`src/rtl/dsm_playback_ctrl.sv`:
```
// dsm_playback_ctrl: captures modulator words into an external buffer RAM and
// replays them on internal_bit for a programmed number of passes (or forever).
`timescale 1ns / 1ps
`default_nettype none

module dsm_playback_ctrl #(
  parameter int MOD_BITS  = 4,
  parameter int SAMPLES   = 256,
  parameter int ADDR_BITS = 8,
  parameter int LOOP_BITS = 8
) (
  input  logic                 internal_clk,
  input  logic                 internal_rst_n,
  input  logic                 start,
  input  logic                 replay,
  input  logic                 abort,
  input  logic [ADDR_BITS:0]   cfg_length,
  input  logic [LOOP_BITS-1:0] cfg_loops,
  input  logic                 src_valid,
  input  logic [MOD_BITS-1:0]  src_bit,
  output logic                 buf_wr_en,
  output logic [ADDR_BITS-1:0] buf_wr_addr,
  output logic [MOD_BITS-1:0]  buf_wr_data,
  output logic                 buf_rd_en,
  output logic [ADDR_BITS-1:0] buf_rd_addr,
  input  logic [MOD_BITS-1:0]  buf_rd_data,
  output logic [MOD_BITS-1:0]  internal_bit,
  output logic                 play_valid,
  output logic [2:0]           state,
  output logic [ADDR_BITS:0]   fill_count,
  output logic                 done,
  output logic                 error
);

  typedef enum logic [2:0] {
    ST_IDLE = 3'd0,
    ST_FILL = 3'd1,
    ST_PLAY = 3'd2,
    ST_DONE = 3'd3,
    ST_ERR  = 3'd4
  } state_t;

  localparam logic [ADDR_BITS:0]   C_SAMPLES  = (ADDR_BITS + 1)'(SAMPLES);
  localparam logic [ADDR_BITS:0]   C_LEN_ONE  = (ADDR_BITS + 1)'(1);
  localparam logic [ADDR_BITS-1:0] C_PTR_ONE  = ADDR_BITS'(1);
  localparam logic [LOOP_BITS-1:0] C_LOOP_ONE = LOOP_BITS'(1);

  state_t               state_q, state_d;
  logic [ADDR_BITS:0]   len_q, len_d;
  logic [LOOP_BITS-1:0] loops_q, loops_d;
  logic [ADDR_BITS-1:0] wr_ptr_q, wr_ptr_d;
  logic [ADDR_BITS-1:0] rd_ptr_q, rd_ptr_d;
  logic [LOOP_BITS-1:0] loop_cnt_q, loop_cnt_d;
  logic [ADDR_BITS:0]   fill_count_q, fill_count_d;
  logic                 rd_q, rd_d;
  logic [MOD_BITS-1:0]  internal_bit_q, internal_bit_d;
  logic                 play_valid_q, play_valid_d;

  logic cfg_bad;
  logic wr_last;
  logic rd_last;
  logic loop_last;
  logic wr_fire;
  logic rd_fire;

  // Pointers are zero-extended so len==2**ADDR_BITS compares against 255, not 0.
  assign cfg_bad   = (cfg_length == '0) || (cfg_length > C_SAMPLES);
  assign wr_last   = ({1'b0, wr_ptr_q} == (len_q - C_LEN_ONE));
  assign rd_last   = ({1'b0, rd_ptr_q} == (len_q - C_LEN_ONE));
  assign loop_last = (loops_q != '0) && (loop_cnt_q == (loops_q - C_LOOP_ONE));

  assign wr_fire = internal_rst_n & ~abort & (state_q == ST_FILL) & src_valid;
  assign rd_fire = internal_rst_n & ~abort & (state_q == ST_PLAY);

  always_comb begin
    state_d        = state_q;
    len_d          = len_q;
    loops_d        = loops_q;
    wr_ptr_d       = wr_ptr_q;
    rd_ptr_d       = rd_ptr_q;
    loop_cnt_d     = loop_cnt_q;
    fill_count_d   = fill_count_q;
    rd_d           = rd_fire;
    play_valid_d   = rd_q;
    internal_bit_d = rd_q ? buf_rd_data : '0;

    if (abort) begin
      state_d = ST_IDLE;
    end else begin
      case (state_q)
        ST_IDLE, ST_DONE, ST_ERR: begin
          if (start) begin
            len_d   = cfg_length;
            loops_d = cfg_loops;
            if (cfg_bad) begin
              state_d = ST_ERR;
            end else begin
              state_d      = ST_FILL;
              wr_ptr_d     = '0;
              fill_count_d = '0;
            end
          end else if (replay && (state_q == ST_DONE)) begin
            state_d    = ST_PLAY;
            rd_ptr_d   = '0;
            loop_cnt_d = '0;
          end
        end
        ST_FILL: begin
          if (src_valid) begin
            wr_ptr_d     = wr_ptr_q + C_PTR_ONE;
            fill_count_d = fill_count_q + C_LEN_ONE;
            if (wr_last) begin
              state_d    = ST_PLAY;
              rd_ptr_d   = '0;
              loop_cnt_d = '0;
            end
          end
        end
        ST_PLAY: begin
          if (rd_last) begin
            rd_ptr_d = '0;
            if (loops_q != '0) begin
              loop_cnt_d = loop_cnt_q + C_LOOP_ONE;
            end
            if (loop_last) begin
              state_d = ST_DONE;
            end
          end else begin
            rd_ptr_d = rd_ptr_q + C_PTR_ONE;
          end
        end
        default: state_d = ST_IDLE;
      endcase
    end
  end

  always_ff @(posedge internal_clk) begin
    if (!internal_rst_n) begin
      state_q        <= ST_IDLE;
      len_q          <= '0;
      loops_q        <= '0;
      wr_ptr_q       <= '0;
      rd_ptr_q       <= '0;
      loop_cnt_q     <= '0;
      fill_count_q   <= '0;
      rd_q           <= 1'b0;
      internal_bit_q <= '0;
      play_valid_q   <= 1'b0;
    end else begin
      state_q        <= state_d;
      len_q          <= len_d;
      loops_q        <= loops_d;
      wr_ptr_q       <= wr_ptr_d;
      rd_ptr_q       <= rd_ptr_d;
      loop_cnt_q     <= loop_cnt_d;
      fill_count_q   <= fill_count_d;
      rd_q           <= rd_d;
      internal_bit_q <= internal_bit_d;
      play_valid_q   <= play_valid_d;
    end
  end

  assign buf_wr_en    = wr_fire;
  assign buf_wr_addr  = wr_ptr_q;
  assign buf_wr_data  = src_bit;
  assign buf_rd_en    = rd_fire;
  assign buf_rd_addr  = rd_ptr_q;
  assign internal_bit = internal_bit_q;
  assign play_valid   = play_valid_q;
  assign state        = state_q;
  assign fill_count   = fill_count_q;
  assign done         = (state_q == ST_DONE);
  assign error        = (state_q == ST_ERR);

endmodule

`default_nettype wire
```
`config.mk`:
```
export PLATFORM = ihp-sg13g2
export DESIGN_NAME = dsm_playback_ctrl
export DESIGN_NICKNAME = d
export VERILOG_FILES = /design/src/rtl/dsm_playback_ctrl.sv
export SDC_FILE = /design/constraint.sdc
export NUM_CORES = 1
export LEC_CHECK = 0
export BUFFER_PORTS_ARGS = -buffer_cell sg13g2_buf_2
export CAP_MARGIN = 20
export CELL_PAD_IN_SITES_DETAIL_PLACEMENT = 2
export CELL_PAD_IN_SITES_GLOBAL_PLACEMENT = 2
export CORE_AREA = 18 18 220 123
export CTS_CLUSTER_SIZE = 7
export DETAILED_ROUTE_END_ITERATION = 10
export DIE_AREA = 0 0 238 141
export PLACE_DENSITY_LB_ADDON = 0.1
export SKIP_CTS_REPAIR_TIMING = 1
export SLEW_MARGIN = 0
export SYNTH_ARGS = -nofsm -noshare
export SYNTH_HDL_FRONTEND = slang
export SYNTH_SLANG_ARGS = --single-unit
```
`constraint.sdc`:
```
create_clock -name internal_clk -period 1.8 [get_ports internal_clk]
set_clock_uncertainty 0.1 [all_clocks]
set_input_delay 0.36 -clock internal_clk [delete_from_list [all_inputs] [get_ports internal_clk]]
set_output_delay 0.36 -clock internal_clk [all_outputs]
set_load 0.02 [all_outputs]
```
==> results.json, run 1 <==
{
  "cpPeakStageDelay_ns": 0.21,
  "n_fill_cell": 1387,
  "fin_ws_ns": -0.0585,
  "r2r_end": "buf_rd_addr[1]",
  "place_inst": 643,
  "period_share_pct": 103,
  "wl_per_cell_microns": 30.2,
  "fin_area_sq_um": 9400,
  "io_pins": 72,
  "p_comb_share_pct": 7.9,
  "finalNetCount": 708,
  "wl_metal4_microns": 226,
  "worst_pin_slew_ns": 0.410,
  "cts_tree": "done",
  "routabilityCongestion": 0.486,
  "grt_pass1_wl_microns": 31300,
  "numCtsBuffers": 17,
  "grt_overflow": 0,
  "grt_max_degree": 17,
  "root_buffer": "buf_8",
  "synthCells": 515,
  "min-delay-path-class": "input port to register",
  "wl_metal3_microns": 9990,
  "ir_drop_uv": 8940,
  "r2r-start": "len_q[0]",
  "dieArea_sq_um": 33600,
  "hold_end": "internal_bit[0]",
  "top_layer_used": "Metal4",
  "intPower_w": 0.00327,
  "min_from": "buf_rd_data[0]",
  "nWellTaps": 0,
  "hold_path_depth": 2,
  "rsz0062_at_grt": "yes",
  "path_max_fanout": 8,
  "core.rowCount": 27,
  "hold_slack_ns": 0.113,
  "setup_viol": 8,
  "slew_violations": 0,
  "drv_fanout": 1,
  "yosysTopAreaCell": "dfrbpq_1",
  "clk_path_buf_depth": 2,
  "drtIter0Drc": 229,
  "final_core_util_pct": 45.7,
  "max_cap_viol_count": 0,
  "grtUsageTotal_pct": 8.16,
  "metal2_length_microns": 10300,
  "first_pass_iters": 4,
  "via_count": 4056,
  "hpwl_microns": 15900,
  "area_growth_pct": 26.1,
  "synth_seq_cells": 59,
  "leakage_nw": 735,
  "final_antenna_net_count": 0,
  "final_cells": 680,
  "ys.flop_type": "dfrbpq_1",
  "synth_area_sq_um": 7460,
  "die_y_microns": 141,
  "seq_area_frac_synth_pct": 38.8,
  "pwr-share-seq_pct": 45.5,
  "r2r_setup_slack_ns": -0.06,
  "crit_chain": "nor3_2 > nand3b_1 > buf_2 > buf_1 > mux2_1 > a21o_1 > and4_2 > buf_8 > nand4_1 > o21ai_1",
  "yosys_warnings": 1,
  "synth_area_leaders": "dfrbpq_1 (39%), a21oi_1 (6.1%), o21ai_1 (5.1%)",
  "cellPowerDensity_nw_per_um2": 426,
  "routed_via_density": 5.96,
  "dpl_cell_area_sq_um": 8310,
  "first_global_vias": 4450,
  "finalPower_w": 0.00401,
  "drt_wl_total_microns": 20500,
  "clock_latency_ns": 0.30,
  "synth_top_area_share_pct": 38.8,
  "relSlewSlack_pct": 83.7,
  "antenna_cells": 0,
  "switchingPower_w": 0.000737,
  "crit_required_ns": 1.84,
  "htreeDepth": 4,
  "numPortBuffers": 63,
  "synth_area_per_cell_sq_um": 14.5,
  "clkTransAtPathRegs_ns": 0.03,
  "cp_slowest_cell": "and4_2",
  "violations": "max-fanout violations, negative setup slack",
  "die_x_microns": 238,
  "finalHoldViolCount": 0,
  "post-route-drc-count": 0,
  "reg2reg_depth": 10,
  "worst-setup-path-type": "register to register",
  "end_kind": "register",
  "start_util_pct": 36.2,
  "p_clk_share_pct": 46.7,
  "cts_sinks": 59,
  "arrival_ns": 1.90,
  "synth.distinct_cells": 37,
  "design.core.area_sq_um": 20600,
  "antenna_found_initial": 0,
  "sw_frac_of_total_pct": 18.4,
  "fmax_mhz": 538,
  "cp-start-kind": "register",
  "status": "complete, but fails checks",
  "drive_gt1_share_pct": 19.3,
  "post-route-min-period_ns": 1.86
}
-- worst max path at each step --
stage / start / endpoint / cells after the start
after floorplan: len_q[0] / loop_cnt_q[5] / 10
after global placement: cfg_length[4] / buf_wr_addr[7] / 10
after detailed placement: len_q[0] / buf_rd_addr[1] / 10
after CTS: len_q[0] / buf_rd_addr[1] / 10
after global routing: len_q[3] / buf_rd_addr[1] / 10
final: len_q[0] / buf_rd_addr[1] / 10
-- final cells by class --
type	instances	area, sq um	area share (%)
inverters	22	125	1.33
tie cells	59	428	4.55
repair buffers	138	1320	14.0
multi-input cells	380	3860	41.0
clock inverters	5	27.2	0.289
flip-flops and latches	59	2900	30.8
clock buffers	17	749	7.97
-- sequential cells by signal (all words and copies together) (netlist names) --
signal and cells:
loop_cnt_q 8, state 3, internal_bit 4, play_valid 1, buf_wr_addr 8, loops_q 8, fill_count 9, len_q 9
buf_rd_addr 8, play_valid_d 1
-- cells by family after synthesis --
family | Yosys count | synth area share (%)
AO/OA/AOI/OAI | 114 | 14.9
XOR/XNOR | 22 | 4.28
buffers and inverters | 75 | 10.4
flip-flops | 59 | 38.8
multiplexers | 8 | 1.95
other | 1 | 0.0973
AND/OR/NAND/NOR | 236 | 29.6
-- routing by layer --
metal   global-route usage, %  vias up
Metal1                      -     2101
Metal3                   14.5       39
Metal4                 0.0938        0
Metal5                      0        -
Metal2                   18.6     1916
-- worst max-delay path, delay by kind of cell, from the launching register on --
family	cells	cell delay, ns
buffers and inverters	3	0.31
flip-flops	1	0.20
AO/OA/AOI/OAI	2	0.24
multiplexers	1	0.16
AND/OR/NAND/NOR	4	0.68
-- through the flow --
step	setup TNS (ns)	worst slack, ns
5_1_grt	-1.66	-0.166
2_1_floorplan	0	0.165
3_3_place_gp	-0.0385	-0.0241
4_1_cts	-1.19	-0.210
3_5_place_dp	-0.972	-0.190
6_report	-0.173	-0.0585
-- power groups by stage --
stage	registers (W)	clock network, W	logic, W
finish	0.00182	0.00187	0.000316
global route	0.00182	0.00196	0.000350
CTS	0.00182	0.00191	0.000289
detailed placement	0.00184	0	0.000285
global placement	0.00183	0	0.000274
floorplan	0.00182	0	0.000205
-- cells in the mapped netlist, drive strengths merged, types with 9 or more instances --
cell	n
dfrbpq	59
buf	53
a21oi	52
o21ai	42
nand2	41
nor2	37
nand3	26
nand4	25
and2	22
inv	22
nor3	15
nand2b	14
xnor2	14
nor4	13
a21o	12
nor2b	12
and4	9
-- cell usage in the layout, fill, tap and decap left out, drive strengths merged, types with 3 or more instances in the layout --
| master | count |
|---|---|
| dfrbpq | 59 |
| mux2 | 8 |
| or4 | 4 |
| inv | 27 |
| and2 | 22 |
| tiehi | 59 |
| nor3 | 15 |
| buf | 155 |
| nor2b | 12 |
| or3 | 6 |
| nand3 | 26 |
| a21oi | 52 |
| xor2 | 8 |
| nand4 | 25 |
| nor2 | 37 |
| nand2b | 14 |
| a21o | 12 |
| nand3b | 6 |
| a22oi | 5 |
| nor4 | 13 |
| a221oi | 3 |
| nand2 | 41 |
| o21ai | 42 |
| or2 | 4 |
| xnor2 | 14 |
| and4 | 9 |
No activity file was read; power rests on OpenSTA's default activity.
==> run 2, diff against run 1 <==
- CORE_AREA: 18 18 220 123 -> 18 18 213 119
- DIE_AREA: 0 0 238 141 -> 0 0 231 137
- RECOVER_POWER: unset -> 50
- clock period: 1.8 -> 2.35 ns (I/O delays scaled with it)
==> run 2 against run 1 <==
The run ends with max-fanout violations unresolved. Non-clock buffer count decreased by 42. Global-route usage about the same. Sequential share of layout area grew 2.2 points. Cell area fell by 7.0%. Via count down 3.9%. Sequential cell count is the same. Critical path type unchanged. Largest power group unchanged.
==> results.json, run 2 (synthesis results as in run 1) <==
{
  "grt_pass1_wl_microns": 30200,
  "hold_end": "internal_bit[1]",
  "path_max_fanout": 8,
  "rsz0062_at_grt": "no",
  "design.core.area_sq_um": 19100,
  "leakage_nw": 679,
  "finalHoldViolCount": 0,
  "root_buffer": "buf_8",
  "violations": "max-fanout violations",
  "crit_required_ns": 2.41,
  "cp-start-kind": "register",
  "first_global_vias": 4316,
  "relSlewSlack_pct": 84.6,
  "r2r-start": "len_q[0]",
  "worst-setup-path-type": "register to register",
  "min-delay-path-class": "input port to register",
  "io_pins": 72,
  "worst_pin_slew_ns": 0.385,
  "fmax_mhz": 501,
  "die_x_microns": 231,
  "via_count": 3899,
  "cts_tree": "done",
  "worst-path-stages": 8,
  "arrival_ns": 2.06,
  "grtUsageTotal_pct": 8.21,
  "routed_via_density": 6.11,
  "min_from": "buf_rd_data[1]",
  "end_kind": "register",
  "post-route-drc-count": 0,
  "wl_per_cell_microns": 30.0,
  "numCtsBuffers": 17,
  "metal2_length_microns": 9630,
  "htreeDepth": 4,
  "clock_latency_ns": 0.30,
  "core.rowCount": 26,
  "routabilityCongestion": 0.486,
  "r2r_setup_slack_ns": 0.35,
  "grt_max_degree": 17,
  "clk_path_buf_depth": 2,
  "drtIter0Drc": 192,
  "start_util_pct": 39.0,
  "r2r_end": "buf_rd_addr[1]",
  "numPortBuffers": 63,
  "cellPowerDensity_nw_per_um2": 345,
  "drv_fanout": 1,
  "hold_path_depth": 2,
  "ir_drop_uv": 4710,
  "final_core_util_pct": 45.8,
  "final_common_cell": "buf_1",
  "setup_viol": 0,
  "path_buf_inv": 1,
  "antenna_cells": 0,
  "crit_chain": "or3_2 > nor4_1 > nand4_1 > nand4_1 > and4_1 > buf_1 > nand4_1 > o21ai_1",
  "nWellTaps": 0,
  "post-route-min-period_ns": 2.00,
  "final_antenna_net_count": 0,
  "finalNetCount": 666,
  "crit_path_frequent_cell": "nand4_1",
  "period_share_pct": 85.0,
  "wl_metal4_microns": 260,
  "slew_violations": 0,
  "wl_metal3_microns": 9260,
  "hpwl_microns": 14900,
  "cpPeakStageDelay_ns": 0.27,
  "drive_gt1_share_pct": 7.99,
  "max_cap_viol_count": 0,
  "first_pass_iters": 4,
  "area_growth_pct": 17.3,
  "drt_wl_total_microns": 19100,
  "clkTransAtPathRegs_ns": 0.03,
  "die_y_microns": 137,
  "cts_sinks": 59,
  "grt_overflow": 0,
  "cp_slowest_cell": "dfrbpq_1",
  "reg2reg_depth": 8,
  "crit_family": "simple AND/OR/NAND/NOR gates",
  "status": "complete, but fails checks",
  "dieArea_sq_um": 31600,
  "final_cell_mix": "buf_1 (68), dfrbpq_1 (59), tiehi (59)",
  "setup_tns_ns": 0,
  "antenna_found_initial": 0
}
==> run 2: worst max path at each step <==
stage	to	startpoint	slack [ns]
floorplan	fill_count[2]	cfg_length[4]	0.62
global placement	fill_count[8]	cfg_length[4]	0.28
detailed placement	fill_count[8]	cfg_length[4]	0.24
CTS	buf_rd_addr[1]	len_q[0]	0.35
global route	buf_rd_addr[1]	state[2]	0.18
finish	buf_rd_addr[1]	len_q[0]	0.35
==> run 2: final cells by class <==
type	count	area, sq um
timing repair buffer	96	748
clock inverter	5	27.2
fill	1262	10400
tie	59	428
clock buffer	17	749
multi-input combinational	380	3780
sequential	59	2890
inverter	22	125
==> run 2: report_power, final <==
group          total (W)  internal, W  switching [W]
logic           0.000195    0.0000697       0.000125
registers        0.00140      0.00138      0.0000177
clock network    0.00142      0.00102       0.000400
==> run 2: metrics by stage <==
stage	instance area [sq um]	hold slack, ns	power, W	setup slack, ns	cells
final	8750	0.223	0.00302	0.353	638
after detailed placement	8040	0.219	0.00160	0.235	616
after global placement	8040	0.212	0.00159	0.278	616
after floorplan	7880	0.201	0.00155	0.619	573
after CTS	8820	0.201	0.00305	0.351	638
after global routing	8750	0.195	0.00312	0.183	638
==> run 2: metal layers <==
metal   share of wire (%)  GRT usage [%]  up-vias
Metal5                  0              0        -
Metal3                 48           14.2       44
Metal2                 50           19.2     1840
Metal4                1.4              0        0
Metal1                  -              -     2015
==> run 3, diff against run 2 <==
- CORE_AREA: 18 18 213 119 -> 18 18 220 123
- DIE_AREA: 0 0 231 137 -> 0 0 238 141
- clock period: 2.35 -> 2 ns (I/O delays scaled with it)
==> run 3 against run 2 <==
Die area is 6.0% higher. Fmax is 7.6% higher. Final cell count is 1.9% higher. Sequential power is 17% higher. Sequential share of layout area is 0.66 points lower. Critical path type unchanged. Routed wire length is 4.0% higher. Hold slack worse by 0.075 ns. Clock-buffer cell count stayed put. The flow still finishes with violations (max-fanout violations). Setup slack worse by 0.21 ns. Global-route usage is 0.091 points lower. First-iteration DRC count is 40% higher.
==> results.json, run 3 (synthesis results as in run 1) <==
{
  "fin_area_sq_um": 8930,
  "clock_latency_ns": 0.30,
  "multi_input_area_sq_um": 3800,
  "first_pass_iters": 4,
  "period_share_pct": 92.8,
  "max_cap_viol_count": 0,
  "n_fill_cell": 1417,
  "slew_violations": 0,
  "leakage_nw": 750,
  "core.rowCount": 27,
  "htreeDepth": 4,
  "cellPowerDensity_nw_per_um2": 402,
  "clkTransAtPathRegs_ns": 0.03,
  "cp-start-kind": "register",
  "post-route-min-period_ns": 1.86,
  "arrival_ns": 1.92,
  "crit_required_ns": 2.06,
  "die_x_microns": 238,
  "setup_viol": 0,
  "post-route-drc-count": 0,
  "grt_max_degree": 17,
  "grt_pass1_wl_microns": 31000,
  "place_inst": 624,
  "first_global_vias": 4302,
  "hpwl_microns": 15600,
  "drtIter0Drc": 269,
  "finalHoldViolCount": 0,
  "relSlewSlack_pct": 85.2,
  "ff_latch_area_sq_um": 2890,
  "cts_sinks": 59,
  "grt_overflow": 0,
  "min-delay-path-class": "input port to register",
  "hold_slack_ns": 0.149,
  "clk_path_buf_depth": 2,
  "worst-setup-path-type": "register to register",
  "end_kind": "register",
  "numCtsBuffers": 17,
  "start_util_pct": 36.2,
  "finalNetCount": 678,
  "area_growth_pct": 19.7,
  "violations": "max-fanout violations",
  "fmax_mhz": 539,
  "routabilityCongestion": 0.485,
  "root_buffer": "buf_8",
  "final_cells": 650,
  "final_common_cell": "buf_1",
  "antenna_found_initial": 0,
  "design.core.area_sq_um": 20600,
  "grtUsageTotal_pct": 8.12,
  "final_antenna_net_count": 0,
  "dpl_cell_area_sq_um": 8160,
  "cts_tree": "done",
  "worst_pin_slew_ns": 0.372,
  "drt_wl_total_microns": 19900,
  "nWellTaps": 0,
  "ir_drop_uv": 4640,
  "drive_gt1_share_pct": 9.85,
  "via_count": 3933,
  "numPortBuffers": 63,
  "final_cell_mix": "buf_1 (70), dfrbpq_1 (59), tiehi (59)",
  "antenna_cells": 0,
  "dieArea_sq_um": 33600,
  "status": "complete, but fails checks",
  "final_core_util_pct": 43.4,
  "wl_per_cell_microns": 30.6,
  "io_pins": 72,
  "drv_fanout": 1,
  "die_y_microns": 141,
  "path_max_fanout": 8,
  "routed_via_density": 6.05
}
-- run 3: area by class of cell --
class | count | share of cell area, %
multi-input cells | 380 | 42.6
flip-flops and latches | 59 | 32.4
repair buffers | 108 | 10.1
clock buffers | 17 | 8.39
tie cells | 59 | 4.80
inverters | 22 | 1.40
clock inverters | 5 | 0.305
-- run 3: worst paths after layout --
check            startpoint  cells past startpoint  slack, ns         endpoint
max reg2reg        len_q[2]                     10       0.14    loop_cnt_q[1]
min          buf_rd_data[0]                      2       0.15  internal_bit[0]
max                len_q[2]                     10       0.14    loop_cnt_q[1]
min reg2reg   fill_count[6]                      2       0.22    fill_count[6]
-- run 3: power by group --
| group | switching [W] | internal (W) |
|---|---|---|
| Sequential | 0.0000185 | 0.00162 |
| Combinational | 0.000156 | 0.0000947 |
| Clock | 0.000494 | 0.00120 |
| Total | 0.000668 | 0.00292 |
-- run 3: critical path: stages (launching register included) --
cell and delay [ns]:
dfrbpq_1 0.27, nor3_2 0.19, buf_2 0.15, and2_1 0.12, mux2_1 0.11, nand4_1 0.22
nand4_1 0.09, buf_2 0.15, buf_2 0.16, a21oi_1 0.06, nor3_1 0.11
-- run 3: metrics by stage --
step / setup slack (ns) / total power [W] / TNS, ns
detailed placement: -0.00357 / 0.00189 / -0.00357
global route: -0.0128 / 0.00370 / -0.0232
global placement: 0.0755 / 0.00188 / 0
floorplan: 0.339 / 0.00183 / 0
CTS: 0.0652 / 0.00361 / 0
finish: 0.144 / 0.00359 / 0
-- run 3: routing by layer --
layer	wire length [microns]	part of all wire (%)	vias up	track usage, %
Metal4	152	0.76	0	0
Metal1	-	-	2048	-
Metal2	10100	51	1850	19.2
Metal5	0	0	-	0
Metal3	9670	49	35	13.9
